## src/rtl/lsu_mem_master_if.sv

```systemverilog
// Core-side request/response and memory-side strobe bundle for lsu_mem_master.
// Latency: none (wires only).
// Backpressure: core side uses busy as a request gate; memory side has no backpressure.
interface lsu_mem_master_if #(
  parameter int ADDR_W = 32
);
  // core request
  logic              req;
  logic              we;
  logic [1:0]        size;
  logic              sign_ext;
  logic [ADDR_W-1:0] addr;
  logic [31:0]       wdata;
  // core response
  logic              busy;
  logic              done;
  logic              err;
  logic [31:0]       rdata;
  // data memory
  logic              mem_read;
  logic              mem_write;
  logic [ADDR_W-1:0] mem_addr;
  logic [31:0]       mem_wdata;
  logic [31:0]       mem_rdata;

  // the load/store unit drives the memory strobes and the core response
  modport master (
    input  req, we, size, sign_ext, addr, wdata, mem_rdata,
    output busy, done, err, rdata, mem_read, mem_write, mem_addr, mem_wdata
  );

  // core plus memory environment around the unit
  modport slave (
    output req, we, size, sign_ext, addr, wdata, mem_rdata,
    input  busy, done, err, rdata, mem_read, mem_write, mem_addr, mem_wdata
  );
endinterface

```

## src/rtl/lsu_mem_master.sv

```systemverilog
// Load/store unit: byte/half/word core accesses to a big-endian word memory, RMW for sub-word stores.
// Latency: accept->done = RD_LAT+1 load, 2 word store, RD_LAT+2 sub-word store, 1 misaligned trap.
// Backpressure: busy high from accept until the cycle after done; req while busy is dropped.
// Optional: LSU_MISALIGN_TRAP_EN makes misaligned half/word accesses complete with err=1.
module lsu_mem_master #(
  parameter int ADDR_W = 32,
  parameter int RD_LAT = 1
) (
  input logic              clk,
  input logic              rst_n,
  lsu_mem_master_if.master bus
);

  localparam int CNT_W = (RD_LAT > 1) ? $clog2(RD_LAT) : 1;

  typedef enum logic [1:0] {IDLE, RD, WR, DONE} state_t;

  state_t            r_state;
  state_t            w_next;
  logic              r_we;
  logic [1:0]        r_size;
  logic              r_sign;
  logic [1:0]        r_off;
  logic [31:0]       r_wdata;
  logic [CNT_W-1:0]  r_cnt;
  logic              r_err;
  logic [31:0]       r_rdata;
  logic [ADDR_W-1:0] r_mem_addr;
  logic [31:0]       r_mem_wdata;

  logic              w_misal;
  logic              w_rd_last;
  logic              w_busy;
  logic              w_done;
  logic              w_mem_read;
  logic              w_mem_write;
  logic [7:0]        w_byte;
  logic [15:0]       w_half;
  logic [31:0]       w_load;
  logic [31:0]       w_merge;

`ifdef LSU_MISALIGN_TRAP_EN
  // halfword must sit on an even byte, word (size 10 or 11) on offset 0
  assign w_misal = ((bus.size == 2'b01) && bus.addr[0]) ||
                   (bus.size[1] && (bus.addr[1:0] != 2'b00));
`else
  // low address bits that don't fit the access size are simply ignored
  assign w_misal = 1'b0;
`endif

  assign w_rd_last = (r_cnt == CNT_W'(RD_LAT - 1));

  // big-endian lane select: byte offset n lives at bit 8*(3-n), i.e. {~off,3'b0}
  always_comb begin
    w_byte  = bus.mem_rdata[{~r_off, 3'b000} +: 8];
    w_half  = bus.mem_rdata[{~r_off[1], 4'b0000} +: 16];
    w_load  = bus.mem_rdata;
    w_merge = bus.mem_rdata;
    case (r_size)
      2'b00: begin
        w_load = {{24{r_sign & w_byte[7]}}, w_byte};
        w_merge[{~r_off, 3'b000} +: 8] = r_wdata[7:0];
      end
      2'b01: begin
        w_load = {{16{r_sign & w_half[15]}}, w_half};
        w_merge[{~r_off[1], 4'b0000} +: 16] = r_wdata[15:0];
      end
      default: begin
        w_load  = bus.mem_rdata;
        w_merge = r_wdata;
      end
    endcase
  end

  // state register
  always_ff @(posedge clk or negedge rst_n) begin
    if (!rst_n) r_state <= IDLE;
    else        r_state <= w_next;
  end

  // next state and state-decoded strobes; strobes are pure state decodes so reset clears them at once
  always_comb begin
    w_next      = r_state;
    w_busy      = 1'b1;
    w_done      = 1'b0;
    w_mem_read  = 1'b0;
    w_mem_write = 1'b0;
    case (r_state)
      IDLE: begin
        w_busy = 1'b0;
        if (bus.req) begin
          if (w_misal)                    w_next = DONE;
          else if (!bus.we || !bus.size[1]) w_next = RD;
          else                            w_next = WR;
        end
      end
      RD: begin
        w_mem_read = 1'b1;
        if (w_rd_last) w_next = r_we ? WR : DONE;
      end
      WR: begin
        w_mem_write = 1'b1;
        w_next      = DONE;
      end
      DONE: begin
        w_done = 1'b1;
        w_next = IDLE;
      end
      default: w_next = IDLE;
    endcase
  end

  // request latch, read-wait counter, load capture and store merge
  always_ff @(posedge clk or negedge rst_n) begin
    if (!rst_n) begin
      r_we        <= 1'b0;
      r_size      <= 2'b00;
      r_sign      <= 1'b0;
      r_off       <= 2'b00;
      r_wdata     <= 32'h0;
      r_cnt       <= '0;
      r_err       <= 1'b0;
      r_rdata     <= 32'h0;
      r_mem_addr  <= '0;
      r_mem_wdata <= 32'h0;
    end else begin
      case (r_state)
        IDLE: begin
          if (bus.req) begin
            r_we    <= bus.we;
            r_size  <= bus.size;
            r_sign  <= bus.sign_ext;
            r_off   <= bus.addr[1:0];
            r_wdata <= bus.wdata;
            r_err   <= w_misal;
            r_cnt   <= '0;
            // a trapped access never touches the memory bus, so its address is left alone
            if (!w_misal) begin
              r_mem_addr <= {bus.addr[ADDR_W-1:2], 2'b00};
              if (bus.we && bus.size[1]) r_mem_wdata <= bus.wdata;
            end
          end
        end
        RD: begin
          r_cnt <= r_cnt + 1'b1;
          if (w_rd_last) begin
            if (r_we) r_mem_wdata <= w_merge;
            else      r_rdata     <= w_load;
          end
        end
        default: ;
      endcase
    end
  end

  assign bus.busy      = w_busy;
  assign bus.done      = w_done;
  assign bus.err       = w_done & r_err;
  assign bus.rdata     = r_rdata;
  assign bus.mem_read  = w_mem_read;
  assign bus.mem_write = w_mem_write;
  assign bus.mem_addr  = r_mem_addr;
  assign bus.mem_wdata = r_mem_wdata;

endmodule

```

## src/flat_wrapper.sv

```systemverilog
// flat-port wrapper written by rule: the top's interface ports become plain ports
module lsu_mem_master_flat 
#(
  parameter int ADDR_W = 32,
  parameter int RD_LAT = 1
)
  (clk, rst_n, bus_req, bus_we, bus_size, bus_sign_ext, bus_addr, bus_wdata, bus_mem_rdata, bus_busy, bus_done, bus_err, bus_rdata, bus_mem_read, bus_mem_write, bus_mem_addr, bus_mem_wdata);
  lsu_mem_master_if #(.ADDR_W(ADDR_W)) bus_i ();
  input logic clk;
  input logic rst_n;
  input wire logic [$bits(bus_i.req)-1:0] bus_req;
  input wire logic [$bits(bus_i.we)-1:0] bus_we;
  input wire logic [$bits(bus_i.size)-1:0] bus_size;
  input wire logic [$bits(bus_i.sign_ext)-1:0] bus_sign_ext;
  input wire logic [$bits(bus_i.addr)-1:0] bus_addr;
  input wire logic [$bits(bus_i.wdata)-1:0] bus_wdata;
  input wire logic [$bits(bus_i.mem_rdata)-1:0] bus_mem_rdata;
  output wire logic [$bits(bus_i.busy)-1:0] bus_busy;
  output wire logic [$bits(bus_i.done)-1:0] bus_done;
  output wire logic [$bits(bus_i.err)-1:0] bus_err;
  output wire logic [$bits(bus_i.rdata)-1:0] bus_rdata;
  output wire logic [$bits(bus_i.mem_read)-1:0] bus_mem_read;
  output wire logic [$bits(bus_i.mem_write)-1:0] bus_mem_write;
  output wire logic [$bits(bus_i.mem_addr)-1:0] bus_mem_addr;
  output wire logic [$bits(bus_i.mem_wdata)-1:0] bus_mem_wdata;
  assign bus_i.req = bus_req;
  assign bus_i.we = bus_we;
  assign bus_i.size = bus_size;
  assign bus_i.sign_ext = bus_sign_ext;
  assign bus_i.addr = bus_addr;
  assign bus_i.wdata = bus_wdata;
  assign bus_i.mem_rdata = bus_mem_rdata;
  assign bus_busy = bus_i.busy;
  assign bus_done = bus_i.done;
  assign bus_err = bus_i.err;
  assign bus_rdata = bus_i.rdata;
  assign bus_mem_read = bus_i.mem_read;
  assign bus_mem_write = bus_i.mem_write;
  assign bus_mem_addr = bus_i.mem_addr;
  assign bus_mem_wdata = bus_i.mem_wdata;
  lsu_mem_master #(.ADDR_W(ADDR_W), .RD_LAT(RD_LAT)) u_core (.clk(clk), .rst_n(rst_n), .bus(bus_i));
endmodule
```

## config.mk

```make
export PLATFORM = asap7
export DESIGN_NAME = lsu_mem_master_flat
export DESIGN_NICKNAME = d
export VERILOG_FILES = /design/src/rtl/lsu_mem_master_if.sv /design/src/rtl/lsu_mem_master.sv /design/src/flat_wrapper.sv
export SDC_FILE = /design/constraint.sdc
export NUM_CORES = 1
export LEC_CHECK = 0
export BUFFER_PORTS_ARGS = -buffer_cell BUFx2_ASAP7_75t_R
export CAP_MARGIN = 20
export CORE_ASPECT_RATIO = 2
export CORE_MARGIN = 1.2
export CORE_UTILIZATION = 60
export CORNER = TC
export CTS_CLUSTER_DIAMETER = 15
export DETAILED_ROUTE_END_ITERATION = 7
export HOLD_SLACK_MARGIN = 5.0
export PLACE_DENSITY = 0.88
export SLEW_MARGIN = 0
export SYNTH_ARGS = -nofsm -noshare
export SYNTH_HDL_FRONTEND = slang
export SYNTH_SLANG_ARGS = --single-unit
```

## constraint.sdc

```tcl
# times in ps, capacitances in fF
create_clock -name clk -period 540 [get_ports clk]
set_input_delay 27 -clock clk [delete_from_list [all_inputs] [get_ports clk]]
set_output_delay 27 -clock clk [all_outputs]
set_load 0.5 [all_outputs]
```

==> run summary, run 1 <==
Setup violators final = 0
First-pass GRT wire length = 5080 um
Outcome = completed
CTS Root Cell = BUFx4
Tot Pwr = 1.98 mW
Crit-path leading delay family = simple AND/OR/NAND/NOR gates
CP startpoint kind = flip-flop
# Max-Cap Violations = 0
Register area share after synthesis = 0.451
DIE AREA = 265 um^2
Hold Path Class = in2reg
Non-filler cells, final = 1537
Critical Path End Type = flip-flop
Dpl cell area = 134 um^2
Hold Fails Final Rpt = 0
Slowest cell on crit path = DFFASRHQNx1
Hold Slack = 7.33 ps
Power Density = 12600 nW/um^2
Slew HR = 0.178
Inst Count DP = 1264
Tcrit/Tclk final = 0.776
Gr usage total = 0.149
Synthesized flop and latch total = 135
Remaining global-route overflow = 0
Final setup skew = 6.30 ps
Mean number of vias per cell = 6.82
Vias after detailed routing = 10500
Initial Utilization = 0.613
Core box area = 185 um^2
Final core utilization = 0.847
DP HPWL = 2190 um
Chip height = 21.9 um
Kind of critical path = reg2reg
TNS Setup = 0 ps
Critical Path Fanout Max = 27
Ratio of cells with drive above 1 in the final layout = 0.435
CTS Buffer Depth = 2
Worst slew pin tran = 263 ps
Mapped cell area = 114 um^2
Clock transition at path regs = 16 ps
CTS tree = built
CP dominant cell by count = NAND2x1
Post-synthesis instance total = 841
Vias in the first global route = 9835
Dpl ws = 152 ps
Fin nets = 1485
Worst Path Arrival = 496 ps
Num CTS Buffers = 17
Largest stage delay on the critical path = 136 ps
Fmax = 2380 MHz
Antenna cells = 0
Initial DRC count = 208
Routed Antenna Nets = 0
Row Count = 71
Die Wd = 12.1 um
Synth-to-Final Area Change = 38.2%
First-pass iteration count of the detailed router = 4
VDD IR max = 6.50 mV
RSZ-0062 raised after global routing = no
CP cell instances = NAND2x1, NAND2x1, OAI21x1, AO21x1, AOI22x1, BUFx2
WL final = 3290 um
Largest net degree at the start of global routing = 80
WP buf/inv = 1
Port bufs = 200
Fin area = 157 um^2
Detailed-route DRC error count = 0
Min Clock Period, post-route = 419 ps
Post-synth cell types = 32
Final GP Congestion = 0.648
Final worst setup slack = 121 ps
CP required = 617 ps
Clk sink count = 135
Drt wl/cell = 2.14 um
Syn. warnings = 1
Setup bufs post-CTS = 0
I/O pins = 204
Mean Syn Cell Area = 0.135 um^2
Worst-Skew Late Latency = 86 ps
Max Slew Vio Count = 0
CTS H-tree lvls = 4
Pleak = 111 nW
-- cell usage in the layout, fill, tap and decap left out, drive strengths merged --
cell type	count
AO21	131
AOI21	27
NAND2	15
AO32	8
TIEHI	135
OAI22	8
OA21	28
OR2	3
OAI21	16
AND4	8
NOR2	27
BUF	479
OA211	2
INV	127
NOR3	1
AOI22	23
AO22	25
AO221	16
AND3	52
OR3	51
TIELO	3
AND2	74
DFFASRHQN	135
NAND3	1
-- cells by family after synthesis --
group,count (synthesis),share of synthesized area
other cells,2,0.000771
buf+inv,188,0.0957
flops,135,0.451
simple gates,232,0.182
compound gates,284,0.271
-- flip-flops by register name (all words and copies together) (netlist names) --
name                  flops
u_core.bus.mem_addr      30
u_core.bus.mem_wdata     32
u_core.bus.rdata         32
u_core.r_cnt              1
u_core.r_off              2
u_core.r_sign             1
u_core.r_size             2
u_core.r_state            2
u_core.r_wdata           32
u_core.r_we               1
-- area by class of cell --
cell class                 count  area [um^2]
tap                          142         4.14
clock buffer                  25         4.68
sequential                   135         51.2
fill                         769         28.4
tie                          138         6.04
clock inverter                 7        0.671
multi-input combinational    516         51.4
inverter                     120         5.29
timing repair buffer         454         33.5
-- synth_stat cells --
library cell	instances	area share
BUFx2	57	0.037
NOR2x1	27	0.021
BUFx3	4	0.0031
OR2x2	3	0.0023
OA211x2	2	0.0021
BUFx6f	4	0.0051
AO21x1	130	0.10
NOR3x1	1	0.0014
OR3x1	51	0.039
AND4x1	8	0.0072
BUFx12f	1	0.0023
AOI22x1	23	0.030
TIELOx1	1	0.00039
OAI22x1	8	0.010
AO22x2	10	0.013
AOI21x1	27	0.028
AO221x1	16	0.021
AO22x1	15	0.017
NAND2x2	1	0.0013
AO32x1	8	0.0082
AO21x2	1	0.00090
AND3x1	52	0.040
OA21x2	28	0.025
INVx1	119	0.046
TIEHIx1	1	0.00039
DFFASRHQNx1	135	0.45
AND2x2	74	0.057
NAND3x1	1	0.0014
NAND2x1	14	0.011
OAI21x1	16	0.016
INVx3	1	0.00064
BUFx4f	2	0.0021
-- worst reg2reg max path: cells and delay by family (launching register included) --
kind	cells	stage delay (ps)
buffers and inverters	1	23
AO/OA/AOI/OAI	3	63
flip-flops	1	136
AND/OR/NAND/NOR	2	190
-- metal layers --
| metal | routed length, um | vias up | track usage | share of wire |
|---|---|---|---|---|
| M1 | - | 3799 | - | - |
| M2 | 881 | 5422 | 0.285 | 0.27 |
| M3 | 1770 | 1107 | 0.331 | 0.54 |
| M4 | 458 | 152 | 0.0478 | 0.14 |
| M5 | 186 | 0 | 0.0573 | 0.057 |
| M6 | 0 | 0 | 0 | 0 |
| M7 | 0 | - | 0 | 0 |
-- power by group --
part           internal [mW]  switching (mW)  total [mW]
sequential             0.494          0.0969       0.591
clock                  0.183           0.126       0.309
combinational          0.529           0.548        1.08
total                   1.21           0.772        1.98
-- final timing paths --
path | start | end | slack (ps) | depth (start not counted)
min in group asynchronous | rst_n | u_core.bus.mem_wdata[9] | 14 | 5
setup / recovery | u_core.r_size[0] | u_core.bus.mem_wdata[18] | 121 | 6
hold reg to reg | u_core.bus.rdata[15] | u_core.bus.rdata[15] | 57 | 1
setup reg to reg | u_core.r_size[0] | u_core.bus.mem_wdata[18] | 121 | 6
hold / removal | bus_mem_rdata[11] | u_core.bus.mem_wdata[11] | 7 | 4
max in group asynchronous | rst_n | u_core.r_wdata[16] | 416 | 5
-- what timing repair did --
action	4_1_cts	5_1_grt
endpoints found under the hold margin	190	12
hold buffers	238	3
resized for setup	0	0
Note: power is estimated with default switching activity, not from simulation.
==> run 2: changes to the inputs <==
Settings changed: CORE_UTILIZATION 60 to 50, PLACE_DENSITY 0.88 to 0.79.
Clock period 540 ps to 380 ps, I/O delays scaled along.
==> run 2 against run 1 <==
Via count is 0.83% higher. Count of clock-buffer cells in the layout down 3. Largest cell class unchanged. Clock power increased by 35%. Utilization fell by 11 points. Sequential share of layout area down 1.4 points. Global-route usage fell by 2.1 points. Total power rose by 44%. Critical path depth shrank 2. Wire length increased by 0.85%. Hold slack improved by 2.2 ps. First-iteration DRC count is 34% higher. Setup slack lost 72 ps.
==> run summary, run 2 (same netlist as run 1, synthesis figures left out) <==
First-pass iteration count of the detailed router = 4 (unchanged)
Worst-Skew Late Latency = 86 ps (about the same)
WP buf/inv = 3 (+2)
Crit-path leading delay family = buffers and inverters
Fmax = 3010 MHz
Inst Count DP = 1284 (+1.6%)
Min Clock Period, post-route = 332 ps
Fin nets = 1573 (+5.9%)
Detailed-route DRC error count = 0 (unchanged)
Num CTS Buffers = 17 (unchanged)
Vias in the first global route = 9742 (-0.95%)
Largest net degree at the start of global routing = 67 (-16%)
Reg2reg setup slack = 48 ps (-72 ps)
CP cell instances = NAND2x1, INVx1, BUFx3, BUFx2
Gr usage total = 0.127 (-0.0213)
Non-filler cells, final = 1638 (+6.6%)
Stages on the worst setup path = 4 (-2)
Core box area = 223 um^2 (+20%)
Tcrit/Tclk final = 0.873
Max Slew Vio Count = 0 (unchanged)
CTS tree = built
Remaining global-route overflow = 0 (unchanged)
Worst Path Arrival = 313 ps (-184 ps)
Pleak = 119 nW (+7.8%)
First-pass GRT wire length = 4980 um (-1.9%)
DP HPWL = 2240 um (+2.7%)
# Max-Cap Violations = 0 (unchanged)
Final setup skew = 5.84 ps (-0.459 ps)
Register area = 51.2 um^2 (unchanged)
DIE AREA = 310 um^2 (+17%)
Clk sink count = 135 (unchanged)
Ratio of cells with drive above 1 in the final layout = 0.468 (+0.0332)
Initial DRC count = 279 (+34%)
Hold Path Class = in2reg
Die Wd = 13.1 um (+7.7%)
Worst slew pin tran = 264 ps (+0.814 ps)
Chip height = 23.7 um (+8.5%)
Final GP Congestion = 0.620 (-4.3%)
Fillers = 1087 (+41%)
Synth-to-Final Area Change = 44.3%
RSZ-0062 raised after global routing = no
Row Count = 78 (+9.9%)
CP startpoint kind = flip-flop
Antenna cells = 0 (unchanged)
Largest stage delay on the critical path = 84 ps (-52 ps)
Critical Path Fanout Max = 33 (+22%)
VDD IR max = 8.77 mV (+35%)
Slowest cell on crit path = DFFASRHQNx1
M3 WL post-DR = 1770 um (+0.45%)
Wl on M2 = 963 um (+9.3%)
Hold Slack = 9.56 ps (+2.22 ps)
CTS H-tree lvls = 4 (unchanged)
Mean number of vias per cell = 6.45 (-5.4%)
Port bufs = 200 (unchanged)
Tot Pwr = 2.86 mW (+44%)
Clock transition at path regs = 15 ps (about the same)
M4 wire length = 430 um (-6.1%)
Most common cell after layout, fill and taps aside = BUFx2
Kind of critical path = reg2out
Setup violators final = 0 (unchanged)
R2R cell count = 6 (unchanged)
Critical Path End Type = output pin
Final core utilization = 0.735 (-0.112)
Power Density = 17400 nW/um^2 (+38%)
Post-CTS Resized = 0 (unchanged)
Initial Utilization = 0.509 (-0.103)
Routed Antenna Nets = 0 (unchanged)
CTS Buffer Depth = 2 (unchanged)
Outcome = completed
CP required = 361 ps (-256 ps)
TNS Setup = 0 ps (unchanged)
Vias after detailed routing = 10600 (+0.83%)
Slew HR = 0.176 (-0.00254)
Hold Fails Final Rpt = 0 (unchanged)
I/O pins = 204 (unchanged)
Drt wl/cell = 2.03 um (-5.4%)
Multi-input gate area = 51.4 um^2 (unchanged)
Hold depth = 5 (+1)
WL final = 3320 um (+0.85%)
Most frequent cells in the layout = 522 x BUFx2, 135 x DFFASRHQNx1, 135 x TIEHIx1
CTS Root Cell = BUFx4
## run 2: power breakdown
part	leakage (nW)	switching (mW)	total (mW)	internal, mW
Sequential	23.0	0.118	0.820	0.702
Combinational	89.3	0.812	1.62	0.808
Clock	7.18	0.177	0.416	0.239
## run 2: path summary, 6_finish.rpt
path                                            endpoint            startpoint
worst max-delay path                        bus_mem_read     u_core.r_state[1]
worst min-delay path                   u_core.r_wdata[6]          bus_wdata[6]
worst max register to register  u_core.bus.mem_wdata[22]      u_core.r_size[0]
worst min register to register      u_core.bus.rdata[15]  u_core.bus.rdata[15]
max in group asynchronous       u_core.bus.mem_wdata[16]                 rst_n
min in group asynchronous       u_core.bus.mem_wdata[19]                 rst_n
## run 2: timing repair
item                                    4_1_cts  5_1_grt
endpoints found under the hold margin       193       37
hold buffers                                265       57
setup buffers                                 0        1
endpoints found under the setup margin        0        1
## run 2: metal layers
metal / GRT usage / part of all wire
M2: 0.245 / 0.29
M4: 0.0452 / 0.13
M5: 0.0478 / 0.045
M6: 0 / 0
M3: 0.280 / 0.53
M7: 0 / 0
## run 2: area by class of cell
type | count | area share
Clock buffer | 22 | 0.0258
Tap cell | 156 | 0.0278
Inverter | 120 | 0.0323
Multi-Input combinational cell | 516 | 0.314
Tie cell | 138 | 0.0369
Timing Repair Buffer | 542 | 0.246
Sequential cell | 135 | 0.312
Clock inverter | 9 | 0.00481
## run 2: worst reg2reg max path, stage by stage, from the launching register on
cell	delay (ps)
DFFASRHQNx1	86
NAND2x1	79
NAND2x1	67
OAI21x1	26
AO21x1	27
AOI22x1	13
BUFx2	25
## run 2: stage by stage
stage,worst slack (ps),instance area [um^2]
floorplan,108,119
global placement,70.0,135
detailed placement,63.9,135
CTS,12.8,160
global route,35.4,164
finish,48.3,164
==> run 3: changes to the inputs <==
Settings changed: CELL_PAD_IN_SITES_DETAIL_PLACEMENT from default to 2, CELL_PAD_IN_SITES_GLOBAL_PLACEMENT from default to 2, CORE_MARGIN 1.2 to 1, CORE_UTILIZATION 50 to 32, PLACE_DENSITY 0.79 to default, PLACE_DENSITY_LB_ADDON from default to 0.1, SLEW_MARGIN 0 to default.
==> run 3 against run 2 <==
Die area up 42%. Final area down 0.89%. Global-route usage down 1.7 points. Sequential share of layout area up 0.28 points. Cell count down 1.6%. Critical path depth up 1. Critical path type unchanged.
==> run summary, run 3 (same netlist as run 1, synthesis figures left out) <==
Worst slew pin tran = 227 ps (-36.9 ps)
CP required = 361 ps (about the same)
Num CTS Buffers = 17 (unchanged)
Power Density = 18500 nW/um^2 (+6.0%)
Gr usage total = 0.111 (-0.0165)
Critical Path Fanout Max = 28 (-15%)
CTS tree = built
Min Clock Period, post-route = 345 ps (+13.2 ps)
Detailed-route DRC error count = 0 (unchanged)
Fin nets = 1506 (-4.3%)
TNS Setup = 0 ps (unchanged)
M4 wire length = 320 um (-26%)
Kind of critical path = reg2out
Vias in the first global route = 10200 (+4.7%)
Tcrit/Tclk final = 0.908 (+0.0348)
Setup bufs post-CTS = 0 (unchanged)
Fillers = 2453 (+130%)
GR Layer Usage M4 = 0.0368 (-0.00835)
Vias after detailed routing = 10300 (-2.8%)
Hold Slack = 8.06 ps (-1.50 ps)
Initial DRC count = 259 (-7.2%)
Largest net degree at the start of global routing = 72 (+7.5%)
R2R cell count = 6 (unchanged)
Routed Antenna Nets = 0 (unchanged)
I/O pins = 204 (unchanged)
Hold Path Class = in2reg
First-pass GRT wire length = 5920 um (+19%)
Hold path start = bus_addr[5]
Final setup skew = 7.09 ps (+1.26 ps)
Most common cell after layout, fill and taps aside = BUFx2
Most frequent cells in the layout = 453 x BUFx2, 135 x DFFASRHQNx1, 135 x TIEHIx1
Fmax = 2900 MHz (-3.8%)
Final GP Congestion = 0.557 (-10%)
Outcome = completed
# Max-Cap Violations = 0 (unchanged)
Initial Utilization = 0.323 (-0.186)
Critical Path End Type = output pin
VDD IR max = 4.53 mV (-48%)
CTS Buffer Depth = 2 (unchanged)
R2r startpoint = u_core.r_size[1]
Clock transition at path regs = 13 ps (-2 ps)
M2 GRT Util = 0.215 (-0.0306)
Hold worst-path end = u_core.bus.mem_addr[5]
Worst-Skew Late Latency = 80 ps (-6 ps)
Pleak = 117 nW (-2.2%)
R2r endpoint = u_core.bus.rdata[1]
Die Wd = 15.3 um (+17%)
Grt M3 use = 0.254 (-0.0264)
CTS H-tree lvls = 4 (unchanged)
CP startpoint kind = flip-flop
Row Count = 98 (+26%)
DIE AREA = 439 um^2 (+42%)
WL final = 3970 um (+20%)
Remaining global-route overflow = 0 (unchanged)
Core box area = 351 um^2 (+58%)
Antenna cells = 0 (unchanged)
Ratio of cells with drive above 1 in the final layout = 0.444 (-0.0248)
Clk sink count = 135 (unchanged)
Worst Path Arrival = 326 ps (+13 ps)
Drt wl/cell = 2.46 um (+21%)
Layer with the highest usage = M3
M3 WL post-DR = 2170 um (+22%)
CTS Root Cell = BUFx8
Hold Fails Final Rpt = 0 (unchanged)
Chip height = 28.6 um (+21%)
Max Slew Vio Count = 0 (unchanged)
Reg2reg setup slack = 50 ps (about the same)
First-pass iteration count of the detailed router = 4 (unchanged)
Slew HR = 0.291 (+0.115)
Mean number of vias per cell = 6.37 (-1.2%)
Port bufs = 200 (unchanged)
Synth-to-Final Area Change = 43.0%
RSZ-0062 raised after global routing = no
Setup violators final = 0 (unchanged)
Wl on M2 = 1360 um (+41%)
Hold depth = 5 (unchanged)
DP HPWL = 2730 um (+21%)
run 3: cell types whose count changed in the layout (fill, tap and decap cells not counted), moves of 3 or more:
cell | previous run | this run
BUFx16f | 0 | 16
BUFx10 | 19 | 6
BUFx3 | 12 | 15
BUFx2 | 522 | 453
run 3: how the worst max path moves through the flow:
| stage | from | end | cells past startpoint |
|---|---|---|---|
| after global routing | u_core.r_state[0] | bus_mem_read | 5 |
| after global placement | u_core.r_size[1] | u_core.bus.rdata[27] | 4 |
| after CTS | u_core.r_state[0] | bus_mem_read | 5 |
| after detailed placement | u_core.r_state[0] | u_core.bus.rdata[28] | 6 |
| after floorplan | u_core.r_state[0] | u_core.bus.mem_wdata[14] | 6 |
| final | u_core.r_state[0] | bus_mem_read | 5 |
run 3: metrics by stage:
step | total power, mW | worst slack [ps] | instances | cell area [um^2] | utilization
6_report | 3.00 | 35.0 | 1612 | 162 | 0.462
2_1_floorplan | 1.95 | 108 | 977 | 119 | -
4_1_cts | 3.00 | 35.8 | 1611 | 162 | 0.462
3_5_place_dp | 2.30 | 70.4 | 1328 | 137 | 0.389
5_1_grt | 3.11 | 23.6 | 1612 | 162 | 0.462
3_3_place_gp | 2.29 | 74.8 | 1328 | 137 | 0.389
run 3: layout make-up:
class                      count  area [um^2]  area share
timing repair buffer         475         35.5       0.219
tie                          138         6.04      0.0372
multi-input combinational    516         51.4       0.317
clock buffer                  24         6.47      0.0399
inverter                     120         5.29      0.0326
sequential                   135         51.2       0.315
clock inverter                 8        0.700     0.00431
tap                          196         5.72      0.0352
run 3: per-layer routing:
metal,vias up,share of wire
M1,3841,-
M2,5827,0.34
M3,524,0.55
M4,84,0.081
M5,0,0.029
M6,0,0
M7,-,0
run 3: critical path: stages (launching register included):
cell	delay (ps)
DFFASRHQNx1	83
INVx1	25
NAND2x1	14
INVx1	40
BUFx6f	41
BUFx2	30
run 3: where the power goes:
part,leakage [nW],total (mW),internal (mW),switching (mW)
clock,10.9,0.574,0.366,0.208
sequential,23.0,0.827,0.703,0.124
combinational,82.9,1.60,0.777,0.821
run 3: timing repair:
action / in CTS / in global routing
hold buffers: 251 / 1
gates resized for setup: 0 / 0
hold endpoints to repair: 180 / 1
